## config.mk

```make
export PLATFORM = asap7
export DESIGN_NAME = shift_sequencer
export DESIGN_NICKNAME = d
export VERILOG_FILES = /design/src/rtl/shift_sequencer.sv
export SDC_FILE = /design/constraint.sdc
export NUM_CORES = 1
export LEC_CHECK = 0
export ABC_CLOCK_PERIOD_IN_PS = 770
export CAP_MARGIN = 20
export CORE_UTILIZATION = 40
export CORNER = TC
export CTS_CLUSTER_SIZE = 28
export DETAILED_ROUTE_END_ITERATION = 8
export DONT_BUFFER_PORTS = 1
export MAX_ROUTING_LAYER = M5
export PLACE_DENSITY = 0.56
export REMOVE_ABC_BUFFERS = 1
export SLEW_MARGIN = 20
export SYNTH_ARGS = -nofsm -noshare
export SYNTH_HDL_FRONTEND = slang
export SYNTH_SLANG_ARGS = --single-unit
```

## constraint.sdc

```tcl
# times in ps, capacitances in fF
create_clock -name clk -period 770 [get_ports clk]
set_clock_uncertainty 20 [all_clocks]
set_input_delay 38.5 -clock clk [delete_from_list [all_inputs] [get_ports clk]]
set_output_delay 38.5 -clock clk [all_outputs]
set_load 2 [all_outputs]
```

## src/rtl/shift_sequencer.sv

```systemverilog
// Multi-cycle shifter for the KGP-RISC shift class: one bit per clock, start/busy/done handshake,
// result plus carry/zero/sign/illegal flags held until the next accepted start.
module shift_sequencer #(
  parameter int WIDTH = 32,
  parameter int SHW   = 5
) (
  input  logic             clk,
  input  logic             reset,
  input  logic             start,
  input  logic [4:0]       funcCode,
  input  logic [WIDTH-1:0] operand,
  input  logic [SHW-1:0]   shamt,
  output logic             busy,
  output logic             done,
  output logic [WIDTH-1:0] result,
  output logic             carry,
  output logic             zero,
  output logic             sign,
  output logic             illegal
);

  // Handshake: a request is taken when start=1 and busy=0 at a rising edge; the
  // result and flags are valid in the single cycle where done=1 and hold afterwards.
  typedef enum logic [1:0] {
    IDLE  = 2'd0,
    SHIFT = 2'd1,
    DONE  = 2'd2
  } state_t;

  state_t           state, state_next;
  logic [WIDTH-1:0] sr, sr_shift;
  logic [SHW-1:0]   count;
  logic             dir_left, is_log;
  logic             carry_q, zero_q, sign_q, illegal_q;
  logic             bit_out, fill;
  logic             accept, dec_illegal, dec_left, dec_log, last_shift;

  assign accept     = start && (state == IDLE);
  assign last_shift = (state == SHIFT) && (count == SHW'(1));

  always_comb begin
    dec_illegal = 1'b0;
    dec_left    = 1'b0;
    dec_log     = 1'b1;
    unique case (funcCode)
      5'b00011, 5'b00100: dec_left = 1'b1;
      5'b00101:           dec_left = 1'b0;
      5'b00110:           dec_log  = 1'b0;
      default:            dec_illegal = 1'b1;
    endcase
  end

  // One-bit step of the shift register in the latched mode.
  always_comb begin
    fill = is_log ? 1'b0 : sr[WIDTH-1];
    if (dir_left) begin
      sr_shift = {sr[WIDTH-2:0], 1'b0};
      bit_out  = sr[WIDTH-1];
    end else begin
      sr_shift = {fill, sr[WIDTH-1:1]};
      bit_out  = sr[0];
    end
  end

  always_ff @(posedge clk) begin
    if (!reset) state <= IDLE;
    else        state <= state_next;
  end

  always_comb begin
    state_next = state;
    unique case (state)
      IDLE: begin
        if (accept) begin
          if (dec_illegal || (shamt == '0)) state_next = DONE;
          else                              state_next = SHIFT;
        end
      end
      SHIFT:   if (count == SHW'(1)) state_next = DONE;
      DONE:    state_next = IDLE;
      default: state_next = IDLE;
    endcase
  end

  always_comb begin
    busy = (state != IDLE);
    done = (state == DONE);
  end

  always_ff @(posedge clk) begin
    if (!reset) begin
      sr        <= '0;
      count     <= '0;
      dir_left  <= 1'b0;
      is_log    <= 1'b1;
      carry_q   <= 1'b0;
      zero_q    <= 1'b0;
      sign_q    <= 1'b0;
      illegal_q <= 1'b0;
    end else if (accept) begin
      sr        <= operand;
      count     <= shamt;
      dir_left  <= dec_left;
      is_log    <= dec_log;
      carry_q   <= 1'b0;
      illegal_q <= dec_illegal;
      // Zero-length and illegal requests complete next cycle, so their flags settle now.
      if (dec_illegal || (shamt == '0)) begin
        zero_q <= (operand == '0);
        sign_q <= operand[WIDTH-1];
      end else begin
        zero_q <= 1'b0;
        sign_q <= 1'b0;
      end
    end else if (state == SHIFT) begin
      sr      <= sr_shift;
      carry_q <= bit_out;
      count   <= count - SHW'(1);
      if (last_shift) begin
        zero_q <= (sr_shift == '0);
        sign_q <= sr_shift[WIDTH-1];
      end
    end
  end

  assign result  = sr;
  assign carry   = carry_q;
  assign zero    = zero_q;
  assign sign    = sign_q;
  assign illegal = illegal_q;

endmodule

```

# Word-level counts from Yosys, hierarchy flattened
# Index checks and enable logic that the tools add are counted.
dict set report classes {
  reduce_logical 15
  eq_ne 9
  bitwise_logic 1
  addsub 1
  n_mux 22
}
# cell n
set op_table {}
lappend op_table {{$mux 32} 3}
lappend op_table {{$logic_not 32->1} 2}
lappend op_table {{$eq 5x3->1 const B} 3}
lappend op_table {{$mux 1} 13}
lappend op_table {{$mux 5} 2}
lappend op_table {{$mux 2} 3}
lappend op_table {{$reduce_bool 2->1} 3}
lappend op_table {{$eq 5x1->1 const B} 1}
lappend op_table {{$eq 5x2->1 const B} 1}
lappend op_table {{$logic_not 5->1} 1}
lappend op_table {{$sub 5x1->5 const B} 1}
lappend op_table {{$pmux 2 s2} 1}
lappend op_table {{$reduce_and 2->1} 2}
lappend op_table {{$reduce_or 2->1} 2}
lappend op_table {{$reduce_or 4->1} 1}
lappend op_table {{$eq 2x1->1 const B} 1}
lappend op_table {{$eq 2x2->1 const B} 1}
lappend op_table {{$logic_and 1x1->1} 2}
lappend op_table {{$logic_not 2->1} 1}
lappend op_table {{$ne 2x1->1 const B} 1}
lappend op_table {{$ne 2x2->1 const B} 1}
lappend op_table {{$logic_or 1x1->1} 1}
lappend op_table {{$not 1->1} 1}
dict set report totals {
  reg_bits 45
  output_inout_bits 38
  input_bits 45
}

# Depth between registers and ports, before layout
# Gate-level depths: netlist of run 1.
dict set report logic_depth {
  depth_word 7
  ltp_mapped 7
  ltp_nobuf 6
}

# Worst setup path before layout of run 1
# No wires, ideal clock.
dict set report synth_timing {
  kind {reg2reg}
  startpoint {register dir_left}
  endpoint {register zero_q (netlist: zero)}
  t_required_ps 732.6
  arrival_ps 244.0
  setup_time_ps 17.4
  path_stages_with_launch 7
  slack_ps 488.5
  cell_sequence {DFFHQNx1 > INVx1 > BUFx2 > AO21x1 > AND5x1 > AND4x1 > OA21x2}
}
dict set report synth_via {
  elab_chain_len 5
}
# item line_no
set synth_lines {}
lappend synth_lines {{start, declared} 33} ;# logic dir_left, is_log;
lappend synth_lines {{start signal, assigned} 103} ;# dir_left <= dec_left;
lappend synth_lines {{$mux 32} 56} ;# if (dir_left) begin
lappend synth_lines {{$logic_not 32->1} 120} ;# zero_q <= (sr_shift == '0);
lappend synth_lines {{$mux 1} 119} ;# if (last_shift) begin
lappend synth_lines {{$mux 1} 115} ;# end else if (state == SHIFT) begin
lappend synth_lines {{$mux 1} 100} ;# end else if (accept) begin
lappend synth_lines {{end signal, assigned} 109} ;# zero_q <= (operand == '0);
lappend synth_lines {{end signal, assigned} 120}
lappend synth_lines {{end, declared} 34} ;# logic carry_q, zero_q, sign_q, illegal_q;
# Every way passes these cells. The select of a mux whose other input is x is not followed.
# A chain may end at the register's enable or synchronous reset.

# Worst setup path after layout of run 1
# Same ends and word-level chain as after synthesis.

==> results of run 1 <==
worst paths after layout:
kind	to	from	slack, ps
worst max-delay path	zero	dir_left	264
worst min-delay path	zero	operand[1]	2
worst max register to register	zero	dir_left	264
worst min register to register	count[2]	count[2]	56
report_power, final:
part | leakage (nW) | switching [W] | internal [W] | total (W)
sequential | 10.1 | 0.00000753 | 0.0000744 | 0.0000820
combinational | 30.5 | 0.0000213 | 0.0000231 | 0.0000444
clock | 0.546 | 0.0000221 | 0.0000104 | 0.0000325
per-stage QoR:
stage	setup WS [ps]	cells	utilization (%)
final	264	510	47.7
after global routing	249	510	47.7
after CTS	272	510	47.7
after detailed placement	275	424	41.6
after global placement	284	424	41.6
after floorplan	237	349	-
Yosys cell counts:
| cell type | count | area (um^2) |
|---|---|---|
| AOI211x1_ASAP7_75t_R | 1 | 0.175 |
| OR5x1_ASAP7_75t_R | 2 | 0.233 |
| OAI21x1_ASAP7_75t_R | 2 | 0.233 |
| OA21x2_ASAP7_75t_R | 40 | 4.08 |
| XNOR2x2_ASAP7_75t_R | 1 | 0.160 |
| OA211x2_ASAP7_75t_R | 8 | 0.933 |
| AO21x1_ASAP7_75t_R | 39 | 3.41 |
| AOI22x1_ASAP7_75t_R | 2 | 0.292 |
| BUFx2_ASAP7_75t_R | 20 | 1.46 |
| AOI21x1_ASAP7_75t_R | 2 | 0.233 |
| OR3x1_ASAP7_75t_R | 2 | 0.175 |
| OR4x2_ASAP7_75t_R | 1 | 0.117 |
| AO32x1_ASAP7_75t_R | 24 | 2.80 |
| NAND2x1_ASAP7_75t_R | 18 | 1.57 |
| AND5x1_ASAP7_75t_R | 5 | 0.583 |
| AND4x1_ASAP7_75t_R | 9 | 0.919 |
| AND3x1_ASAP7_75t_R | 8 | 0.700 |
| AND2x2_ASAP7_75t_R | 18 | 1.57 |
| BUFx3_ASAP7_75t_R | 8 | 0.700 |
| OAI22x1_ASAP7_75t_R | 9 | 1.31 |
| OR2x2_ASAP7_75t_R | 1 | 0.0875 |
| INVx1_ASAP7_75t_R | 52 | 2.27 |
| NOR2x1_ASAP7_75t_R | 52 | 4.55 |
| OR4x1_ASAP7_75t_R | 8 | 0.816 |
| DFFHQNx1_ASAP7_75t_R | 45 | 13.1 |
state kept, by name, summed over array words and instances (netlist names):
| name | cells |
|---|---|
| zero | 1 |
| illegal | 1 |
| result | 32 |
| state | 2 |
| carry | 1 |
| dir_left | 1 |
| count | 5 |
| sign | 1 |
| is_log | 1 |
worst max-delay path: stages (launching register included):
cell,delay (ps)
DFFHQNx2_ASAP7_75t_R,149
INVx1_ASAP7_75t_R,143
OA211x2_ASAP7_75t_R,56
AND4x1_ASAP7_75t_R,30
AND5x1_ASAP7_75t_R,36
AND4x1_ASAP7_75t_R,29
OA21x2_ASAP7_75t_R,22
cell type report:
type,instances,share of cell area [%]
clock buffers,8,1.19
inverters,52,4.65
multi-input cells,252,51.1
flip-flops and latches,45,26.9
well taps,74,4.41
repair buffers,79,11.8
cell usage in the layout, fill, tap and decap left out, types with 5 or more instances in the layout:
cell type,count
DFFHQNx1_ASAP7_75t_R,44
OA211x2_ASAP7_75t_R,8
NOR2x1_ASAP7_75t_R,52
AO32x1_ASAP7_75t_R,24
AND5x1_ASAP7_75t_R,5
AND4x1_ASAP7_75t_R,9
OR4x1_ASAP7_75t_R,8
AND2x2_ASAP7_75t_R,18
INVx1_ASAP7_75t_R,52
BUFx2_ASAP7_75t_R,86
AND3x1_ASAP7_75t_R,8
OAI22x1_ASAP7_75t_R,9
AO21x1_ASAP7_75t_R,38
NAND2x1_ASAP7_75t_R,18
OA21x2_ASAP7_75t_R,40
routing by layer:
layer / global-route usage, % / up-vias / share of wire, %
M7: - / - / 0
M6: - / 0 / 0
M5: 2.97 / 0 / 5.3
M4: 3.24 / 59 / 12
M3: 17.5 / 276 / 44
M2: 20.7 / 1919 / 38
M1: - / 1428 / -
cell families after synthesis:
| logic type | after synthesis | share of synthesized area (%) |
|---|---|---|
| AOI/OAI and AO/OA | 127 | 31.7 |
| and+or+nand+nor | 124 | 26.6 |
| buffers and inverters | 80 | 10.4 |
| DFF | 45 | 30.9 |
| xor gates and xnor gates | 1 | 0.377 |
==> implementation parameters, run 1 <==
Parameter                              Value

Finish
  Antenna diodes ... 0
  Final instance area ... between 40 and 50 um^2
  Proportion of layout cells with a drive suffix above 1 ... between 30% and 40%
  Net total in the final layout ... 480
  Multi-input gate area ... 25.0 um^2
  Register area ... 13.1 um^2
  Fill count ... 579
  Synthesis-to-layout area growth ... 15.0%

Timing
  Fraction of the cycle the final worst path needs ... 65.7%
  Relative slew margins ... 30.6%
  Minimum hold slack ... 2.40 ps
  Minimum clock period ... 506 ps
  Final Hold Fails ... 0
  RSZ-0062 raised after global routing ... no
  Pin slew with the least headroom to its limit ... roughly 220 ps
  Post-Route Setup TNS ... 0 ps
  Final setup fails ... 0
  Peak clock frequency supported by timing ... 1980 MHz
  Count of final max-slew check failures ... 0

Placed design
  Number of port buffers ... 0
  Placer congestion estimate ... 0.599
  Half-perimeter wire length of the detailed placement result ... ~770 um
  Placed cell areas ... about 43 um^2

Synthesis
  Sequential-to-total area share from yosys stat ... 30.9%
  Count of yosys warnings during synthesis ... 1
  Cell Area, Synth ... 42.5 um^2
  Post-synth cell types ... 25
  Number of register bits inferred by synthesis ... 45
  Syn Inst Count ... between 300 and 400
  Average cell area after synthesis ... roughly 0.11 um^2

GRT
  First-pass GRT wire length ... 1.75 mm
  Via count of the first global-routing pass ... 3421
  GR Overflow Total ... 0
  Total global routing track utilization ... a little under an eighth
  Largest net degree at the start of global routing ... 53

Floorplan
  DIE HEIGHT ... 12.3 um
  Die width ... 12.3 um
  Total number of placement rows ... 37
  Die Footprint ... 152 um^2
  Ports ... just over 80
  Placeable Area ... 102 um^2
  Initial Util ... approximately 41%

Pwr
  Total power of the final layout ... 0.000159 W
  Peak ir drop on the vdd network ... 0.993 mV
  Leakage power ... between 40 and 50 nW
  Power density cells ... 3250 nW/um^2

Critical path
  Worst-path fanout max ... 52
  Data arrival time of the critical path ... around 530 ps
  Worst Setup End Kind ... flop
  Critical path data required time ... 797 ps
  Category of the most critical setup path ... flop to flop
  Crit path launch type ... flop
  Worst Reg-to-Reg Cells ... 6

Job
  Count of maximum capacitance violations ... 0

Clock network
  Clock buffer count from CTS ... 5
  Clock sinks ... 45
  Maximum clock insertion buffer count ... 2
  Number of hold buffers added after CTS ... 78
  Clock latency of the later-clocked register in the worst-skew pair ... 57 ps
  CTS HTree Levels ... 2
  Clock-pin slew on the worst setup and hold paths ... 40 ps
  # resized after CTS ... 0
  Setup repair bufs after CTS ... 0
  Clock tree root buffer cell ... BUFx2_ASAP7_75t_R
  CTS tree ... done

Outcome
  Status ... finished, final reports clean

Routing
  Wire length on M2 ... 439 um
  Average wire per standard cell ... 2.25 um
  Post-detailed-routing wire length ... roughly 1.1 mm
  First-pass iteration count of the detailed router ... 3
  Violation count after the first detailed-route iteration ... 100
  Routed M4 length ... 137 um
  Residual DRC ... 0
  Post-detailed-route count of antenna-violating nets ... 0
  Total vias in the final route ... 3682
  DR WL M3 ... 510 um
  Post-detailed-route via-to-cell ratio ... 7.22

Worst hold path
  Worst hold path depth ... 4
  Hold/Removal Path Class ... primary input to flop
Note: power is estimated with default switching activity, not from simulation.
==> run 2, diff against run 1 <==
--- a/config.mk
+++ b/config.mk
@@ -5,7 +5,7 @@
 export SDC_FILE = /design/constraint.sdc
 export NUM_CORES = 1
 export LEC_CHECK = 0
-export ABC_CLOCK_PERIOD_IN_PS = 770
+export ABC_CLOCK_PERIOD_IN_PS = 465
 export CAP_MARGIN = 20
 export CORE_UTILIZATION = 40
 export CORNER = TC
@@ -13,7 +13,7 @@
 export DETAILED_ROUTE_END_ITERATION = 8
 export DONT_BUFFER_PORTS = 1
 export MAX_ROUTING_LAYER = M5
-export PLACE_DENSITY = 0.56
+export PLACE_DENSITY = 0.58
 export REMOVE_ABC_BUFFERS = 1
 export SLEW_MARGIN = 20
 export SYNTH_ARGS = -nofsm -noshare
==> constraint.sdc (replaced) <==
# times in ps, capacitances in fF
create_clock -name clk -period 465 [get_ports clk]
set_clock_uncertainty 20 [all_clocks]
set_input_delay 23.25 -clock clk [delete_from_list [all_inputs] [get_ports clk]]
set_output_delay 23.25 -clock clk [all_outputs]
set_load 2 [all_outputs]
==> run 2 against run 1 <==
Sequential cell count unchanged. Routed wire length is 3.3% higher. Global-route usage is 0.64 points higher.
==> implementation parameters, run 2 (same netlist as run 1, synthesis figures left out) <==
Parameter                              Value

Outcome
  Status ... finished, final reports clean (unchanged)

Clock network
  Clock tree root buffer cell ... BUFx2_ASAP7_75t_R (unchanged)
  Clock-pin slew on the worst setup and hold paths ... 39 ps (was 40 ps)
  CTS HTree Levels ... 2 (unchanged)
  Number of hold buffers added after CTS ... 102 (was 78)
  CTS tree ... done (unchanged)
  Clock buffer count from CTS ... 5 (unchanged)
  Clock latency of the later-clocked register in the worst-skew pair ... 58 ps (was 57 ps)
  Maximum clock insertion buffer count ... 2 (unchanged)
  Clock sinks ... 45 (unchanged)
  # resized after CTS ... 0 (unchanged)
  Setup repair bufs after CTS ... 0 (unchanged)

Routing
  First-pass iteration count of the detailed router ... 4 (was 3)
  Total vias in the final route ... 3901 (was 3682)
  Residual DRC ... 0 (unchanged)
  Average wire per standard cell ... 2.12 um (was 2.25 um)
  Post-detailed-routing wire length ... 1.19 mm (was 1.15 mm)
  Violation count after the first detailed-route iteration ... 119 (was 100)
  Post-detailed-route count of antenna-violating nets ... 0 (unchanged)
  Post-detailed-route via-to-cell ratio ... 6.97 (was 7.22)

Timing
  RSZ-0062 raised after global routing ... no (unchanged)
  Final setup fails ... 0 (unchanged)
  Minimum clock period ... 386 ps (was 506 ps)
  Pin slew with the least headroom to its limit ... 173 ps (was 222 ps)
  Minimum hold slack ... 3.34 ps (was 2.40 ps)
  Count of final max-slew check failures ... 0 (unchanged)
  Post-Route Setup TNS ... 0 ps (unchanged)
  Fraction of the cycle the final worst path needs ... 83.1% (was 65.7%)
  Peak clock frequency supported by timing ... 2590 MHz (was 1980 MHz)
  Final Hold Fails ... 0 (unchanged)
  Relative slew margins ... 45.8% (was 30.6%)

Placed design
  Placer congestion estimate ... 0.605 (was 0.599)
  Number of port buffers ... 0 (unchanged)
  Half-perimeter wire length of the detailed placement result ... 805 um (was 771 um)
  Placed Cells ... 431 (was 424)

Finish
  Most common library cell in the layout ignoring fill and taps ... BUFx2_ASAP7_75t_R (unchanged)
  Proportion of layout cells with a drive suffix above 1 ... 42.8% (was 36.2%)
  Largest register FFs ... 32 (unchanged)
  Post-route insts no fill ... 560 (was 510)
  Multi-input gate area ... 25.0 um^2 (unchanged)
  Fill count ... 592 (was 579)
  Synthesis-to-layout area growth ... 24.1% (was 15.0%)
  Antenna diodes ... 0 (unchanged)
  Net total in the final layout ... 530 (was 480)
  Final core utilization ... 51.5% (was 47.7%)
  Leading cell types in the layout, fill and taps excluded ... 128 x BUFx2_ASAP7_75t_R, 52 x INVx1_ASAP7_75t_R, 52 x NOR2x1_ASAP7_75t_R, 44 x DFFHQNx1_ASAP7_75t_R, 40 x OA21x2_ASAP7_75t_R (was 86 x BUFx2_ASAP7_75t_R, 52 x INVx1_ASAP7_75t_R, 52 x NOR2x1_ASAP7_75t_R, 44 x DFFHQNx1_ASAP7_75t_R, 40 x OA21x2_ASAP7_75t_R)
  Register area ... 13.1 um^2 (unchanged)

Worst hold path
  Startpoint of the tightest hold check path ... funcCode[1] (was operand[1])
  End of the worst hold path ... is_log (was zero)
  Worst hold path depth ... 4 (unchanged)
  Hold/Removal Path Class ... primary input to flop (unchanged)

Pwr
  Total power of the final layout ... 0.000274 W (was 0.000159 W)
  Peak ir drop on the vdd network ... 1.55 mV (was 0.993 mV)
  Power density cells ... 5200 nW/um^2 (was 3250 nW/um^2)
  Leakage power ... 46.9 nW (was 41.2 nW)

Critical path
  Category of the most critical setup path ... flop to flop (unchanged)
  Critical path data required time ... 491 ps (was 797 ps)
  Worst Reg-to-Reg Cells ... 9 (was 6)
  Slowest cell delay on critical path ... 101 ps (was 149 ps)
  Worst-path fanout max ... 16 (was 52)
  Worst reg2reg endpoint ... result[31] (was zero)
  Crit Reg-Reg Startpoint ... dir_left (unchanged)
  Combined buffer and inverter count along the critical path ... 4 (was 1)
  Internal reg-to-reg setup slack ... 79 ps (was 264 ps)
  Cell chain of the critical path ... INVx1 > BUFx3 > AOI22x1 > NAND2x1 > OA211x2 > AO21x1 > BUFx2 > AND2x2 > BUFx2 (was INVx1 > OA211x2 > AND4x1 > AND5x1 > AND4x1 > OA21x2)
  Worst Setup End Kind ... flop (unchanged)
  Data arrival time of the critical path ... 412 ps (was 533 ps)
  Crit path launch type ... flop (unchanged)
  Cell class contributing the biggest share of worst-path delay ... buffers and inverters (was flip-flops)
  Slowest cell on crit path ... DFFHQNx2_ASAP7_75t_R (unchanged)
  Critical Path Most Common Cell ... BUFx2_ASAP7_75t_R (was AND4x1_ASAP7_75t_R)

Job
  Count of maximum capacitance violations ... 0 (unchanged)

GRT
  Largest net degree at the start of global routing ... 46 (was 53)
  First-pass GRT wire length ... 1.86 mm (was 1.75 mm)
  Via count of the first global-routing pass ... 3665 (was 3421)
  GR Overflow Total ... 0 (unchanged)
  Total global routing track utilization ... 12.5% (was 11.9%)

Floorplan
  DIE HEIGHT ... 12.3 um (unchanged)
  Total number of placement rows ... 37 (unchanged)
  Initial Util ... 41.5% (unchanged)
  Placeable Area ... 102 um^2 (unchanged)
  Die Footprint ... 152 um^2 (unchanged)
  Ports ... 83 (unchanged)
  Die width ... 12.3 um (unchanged)
## run 2: changes by cell type in the layout (fill, tap and decap cells not counted), sizes merged
cell / delta
BUF: +50
## run 2: report_power, final
part / switching (W) / internal (W)
clock: 0.0000375 / 0.0000190
combinational: 0.0000389 / 0.0000443
sequential: 0.0000113 / 0.000123
## run 2: layout make-up
class / count / share of cell area, %
multi-input cells: 252 / 47.3
inverters: 52 / 4.31
repair buffers: 129 / 18.2
flip-flops and latches: 45 / 24.9
clock buffers: 8 / 1.19
well taps: 74 / 4.09
## run 2: how the worst max path moves through the flow
stage	slack, ps	cells past startpoint	startpoint	end
global placement	111	6	dir_left	zero
detailed placement	107	6	dir_left	zero
CTS	106	6	dir_left	zero
floorplan	-68	6	dir_left	zero
finish	79	9	dir_left	result[31]
global route	66	9	dir_left	result[31]
## run 2: worst reg2reg max path, stage delays in order (launching register included)
cell and delay, ps:
DFFHQNx2_ASAP7_75t_R 101, INVx1_ASAP7_75t_R 71, BUFx3_ASAP7_75t_R 47, AOI22x1_ASAP7_75t_R 25
NAND2x1_ASAP7_75t_R 15, OA211x2_ASAP7_75t_R 28, AO21x1_ASAP7_75t_R 16, BUFx2_ASAP7_75t_R 18
AND2x2_ASAP7_75t_R 18, BUFx2_ASAP7_75t_R 18
## run 2: stage by stage
step                instance area, um^2  setup WS [ps]
floorplan                          40.4          -67.9
global placement                   43.3            111
detailed placement                 43.3            107
CTS                                51.4            106
global route                       52.8           65.7
finish                             52.8           78.5
## run 2: metal layers
metal	wire length (um)	GRT usage [%]	up-vias
M7	0	-	-
M5	69	3.46	0
M6	0	-	0
M3	537	18.4	274
M1	-	-	1528
M4	127	3.11	58
M2	451	22.0	2041
==> run 3, diff against run 2 <==
--- a/config.mk
+++ b/config.mk
@@ -5,7 +5,7 @@
 export SDC_FILE = /design/constraint.sdc
 export NUM_CORES = 1
 export LEC_CHECK = 0
-export ABC_CLOCK_PERIOD_IN_PS = 465
+export ABC_CLOCK_PERIOD_IN_PS = 320
 export CAP_MARGIN = 20
 export CORE_UTILIZATION = 40
 export CORNER = TC
==> constraint.sdc (replaced) <==
# times in ps, capacitances in fF
create_clock -name clk -period 320 [get_ports clk]
set_clock_uncertainty 20 [all_clocks]
set_input_delay 16 -clock clk [delete_from_list [all_inputs] [get_ports clk]]
set_output_delay 16 -clock clk [all_outputs]
set_load 2 [all_outputs]
==> run 3 against run 2 <==
Design area is 2.8% higher. Worst setup slack worse by 65 ps. Non-clock buffer count is 17 higher. Die area stayed put. Global-route usage is 0.16 points lower. Combinational power is 54% higher. Cell count is 3.0% higher. Maximum frequency is 26% higher. Sequential cell count stayed put. Worst hold slack worse by 0.61 ps. Total power is 46% higher. Largest power group unchanged. Sequential power is 45% higher.
==> implementation parameters, run 3 (same netlist as run 1, synthesis figures left out) <==
Parameter                              Value

Pwr
  Total power of the final layout ... 0.000399 W (was 0.000274 W)
  Power density cells ... 7360 nW/um^2 (was 5200 nW/um^2)
  Leakage power ... 49.2 nW (was 46.9 nW)
  Peak ir drop on the vdd network ... 3.10 mV (was 1.55 mV)

Clock network
  Maximum clock insertion buffer count ... 2 (unchanged)
  Clock latency of the later-clocked register in the worst-skew pair ... 57 ps (was 58 ps)
  Clock buffer count from CTS ... 5 (unchanged)
  CTS tree ... done (unchanged)
  Clock tree root buffer cell ... BUFx2_ASAP7_75t_R (unchanged)
  Setup repair bufs after CTS ... 0 (unchanged)
  CTS HTree Levels ... 2 (unchanged)
  Clock sinks ... 45 (unchanged)
  Clock-pin slew on the worst setup and hold paths ... 41 ps (was 39 ps)

Timing
  Setup slack after layout ... 13.3 ps (was 78.5 ps)
  Final setup fails ... 0 (unchanged)
  Post-Route Setup TNS ... 0 ps (unchanged)
  Peak clock frequency supported by timing ... 3260 MHz (was 2590 MHz)
  Minimum hold slack ... 2.73 ps (was 3.34 ps)
  Fraction of the cycle the final worst path needs ... 95.8% (was 83.1%)
  Minimum clock period ... 307 ps (was 386 ps)
  Relative slew margins ... 47.4% (was 45.8%)
  Count of final max-slew check failures ... 0 (unchanged)
  RSZ-0062 raised after global routing ... no (unchanged)
  Pin slew with the least headroom to its limit ... 168 ps (was 173 ps)
  Final Hold Fails ... 0 (unchanged)

Finish
  Proportion of layout cells with a drive suffix above 1 ... 44.9% (was 42.8%)
  Fill count ... 611 (was 592)
  Final core utilization ... 52.9% (was 51.5%)
  Synthesis-to-layout area growth ... 27.6% (was 24.1%)
  Multi-input gate area ... 25.0 um^2 (unchanged)
  Largest register FFs ... 32 (unchanged)
  Net total in the final layout ... 547 (was 530)
  Register area ... 13.2 um^2 (was 13.1 um^2)
  Leading cell types in the layout, fill and taps excluded ... 137 x BUFx2_ASAP7_75t_R, 52 x INVx1_ASAP7_75t_R, 52 x NOR2x1_ASAP7_75t_R, 43 x DFFHQNx1_ASAP7_75t_R, 40 x OA21x2_ASAP7_75t_R (was 128 x BUFx2_ASAP7_75t_R, 52 x INVx1_ASAP7_75t_R, 52 x NOR2x1_ASAP7_75t_R, 44 x DFFHQNx1_ASAP7_75t_R, 40 x OA21x2_ASAP7_75t_R)
  Most common library cell in the layout ignoring fill and taps ... BUFx2_ASAP7_75t_R (unchanged)
  Antenna diodes ... 0 (unchanged)

Routing
  Violation count after the first detailed-route iteration ... 78 (was 119)
  Post-detailed-route count of antenna-violating nets ... 0 (unchanged)
  First-pass iteration count of the detailed router ... 3 (was 4)
  Post-detailed-route via-to-cell ratio ... 6.95 (was 6.97)
  Residual DRC ... 0 (unchanged)
  Average wire per standard cell ... 2.08 um (was 2.12 um)
  Post-detailed-routing wire length ... 1.20 mm (was 1.19 mm)
  Total vias in the final route ... 4013 (was 3901)

Placed design
  Placer congestion estimate ... 0.601 (was 0.605)
  Worst slack at placement ... 30.8 ps (was 107 ps)
  Number of port buffers ... 0 (unchanged)
  Half-perimeter wire length of the detailed placement result ... 830 um (was 805 um)

Critical path
  Category of the most critical setup path ... flop to flop (unchanged)
  Worst setup startpoint ... state[0] (was dir_left)
  Worst Setup End Kind ... flop (unchanged)
  Slowest cell delay on critical path ... 77 ps (was 101 ps)
  Combined buffer and inverter count along the critical path ... 3 (was 4)
  Data arrival time of the critical path ... 331 ps (was 412 ps)
  Crit Reg-Reg Startpoint ... state[0] (was dir_left)
  Critical Path Most Common Cell ... BUFx2_ASAP7_75t_R (unchanged)
  Cell class contributing the biggest share of worst-path delay ... buffers and inverters (unchanged)
  Cell chain of the critical path ... AND3x1 > BUFx4f > AO32x1 > BUFx2 > OA21x2 > BUFx2 (was INVx1 > BUFx3 > AOI22x1 > NAND2x1 > OA211x2 > AO21x1 > BUFx2 > AND2x2 > BUFx2)
  Crit path launch type ... flop (unchanged)
  Critical path data required time ... 344 ps (was 491 ps)
  Worst-path fanout max ... 27 (was 16)
  Slowest cell on crit path ... DFFHQNx2_ASAP7_75t_R (unchanged)

GRT
  Via count of the first global-routing pass ... 3636 (was 3665)
  Largest net degree at the start of global routing ... 46 (unchanged)
  GR Overflow Total ... 0 (unchanged)
  Total global routing track utilization ... 12.3% (was 12.5%)
  First-pass GRT wire length ... 1.83 mm (was 1.86 mm)

Floorplan
  Placeable Area ... 102 um^2 (unchanged)
  Die width ... 12.3 um (unchanged)
  DIE HEIGHT ... 12.3 um (unchanged)
  Total number of placement rows ... 37 (unchanged)
  Initial Util ... 41.5% (unchanged)
  Die Footprint ... 152 um^2 (unchanged)
  Ports ... 83 (unchanged)

Worst hold path
  Hold/Removal Path Class ... primary input to flop (unchanged)
  Startpoint of the tightest hold check path ... start (was funcCode[1])

Job
  Count of maximum capacitance violations ... 0 (unchanged)

Outcome
  Status ... finished, final reports clean (unchanged)
## run 3: per-layer routing
layer  routed length [um]  part of all wire, %  track usage [%]  up-vias
M1                      -                    -                -     1562
M2                    448                   37             21.3     2119
M3                    564                   47             19.4      277
M4                    124                   10             2.42       55
M5                     64                  5.3             2.86        0
M6                      0                    0                -        0
M7                      0                    0                -        -
## run 3: worst register-to-register path: cells and delay by family, from the launching register on
family | cells | stage delay [ps]
buf+inv | 3 | 84
compound gates | 2 | 57
flops | 1 | 77
simple gates | 1 | 57
## run 3: where the power goes
| part | switching [W] | internal [W] |
|---|---|---|
| sequential | 0.0000149 | 0.000179 |
| combinational | 0.0000597 | 0.0000678 |
| clock | 0.0000527 | 0.0000250 |
| total | 0.000127 | 0.000272 |
## run 3: layout make-up
cell class	count	area share, %
timing repair buffer	146	20.5
clock buffer	8	1.08
sequential	45	24.2
multi-input combinational	252	46.0
tap	74	3.98
inverter	52	4.19
## run 3: through the flow
stage | cells | area (um^2)
after detailed placement | 440 | 44.2
final | 577 | 54.2
after floorplan | 349 | 40.4
after global placement | 440 | 44.2
after CTS | 550 | 52.2
after global routing | 577 | 54.2
## run 3: final timing paths
kind | endpoint | slack, ps | cells after the start
worst min register to register | is_log | 61 | 3
worst max register to register | result[17] | 13 | 6
worst max-delay path | result[17] | 13 | 6
worst min-delay path | state[1] | 3 | 3
## run 3: repair_timing
item / CTS / global route
resized for setup: 0 / 2
hold buffers: 102 / 27
setup endpoints to repair: 0 / 13
hold endpoints to repair: 45 / 17
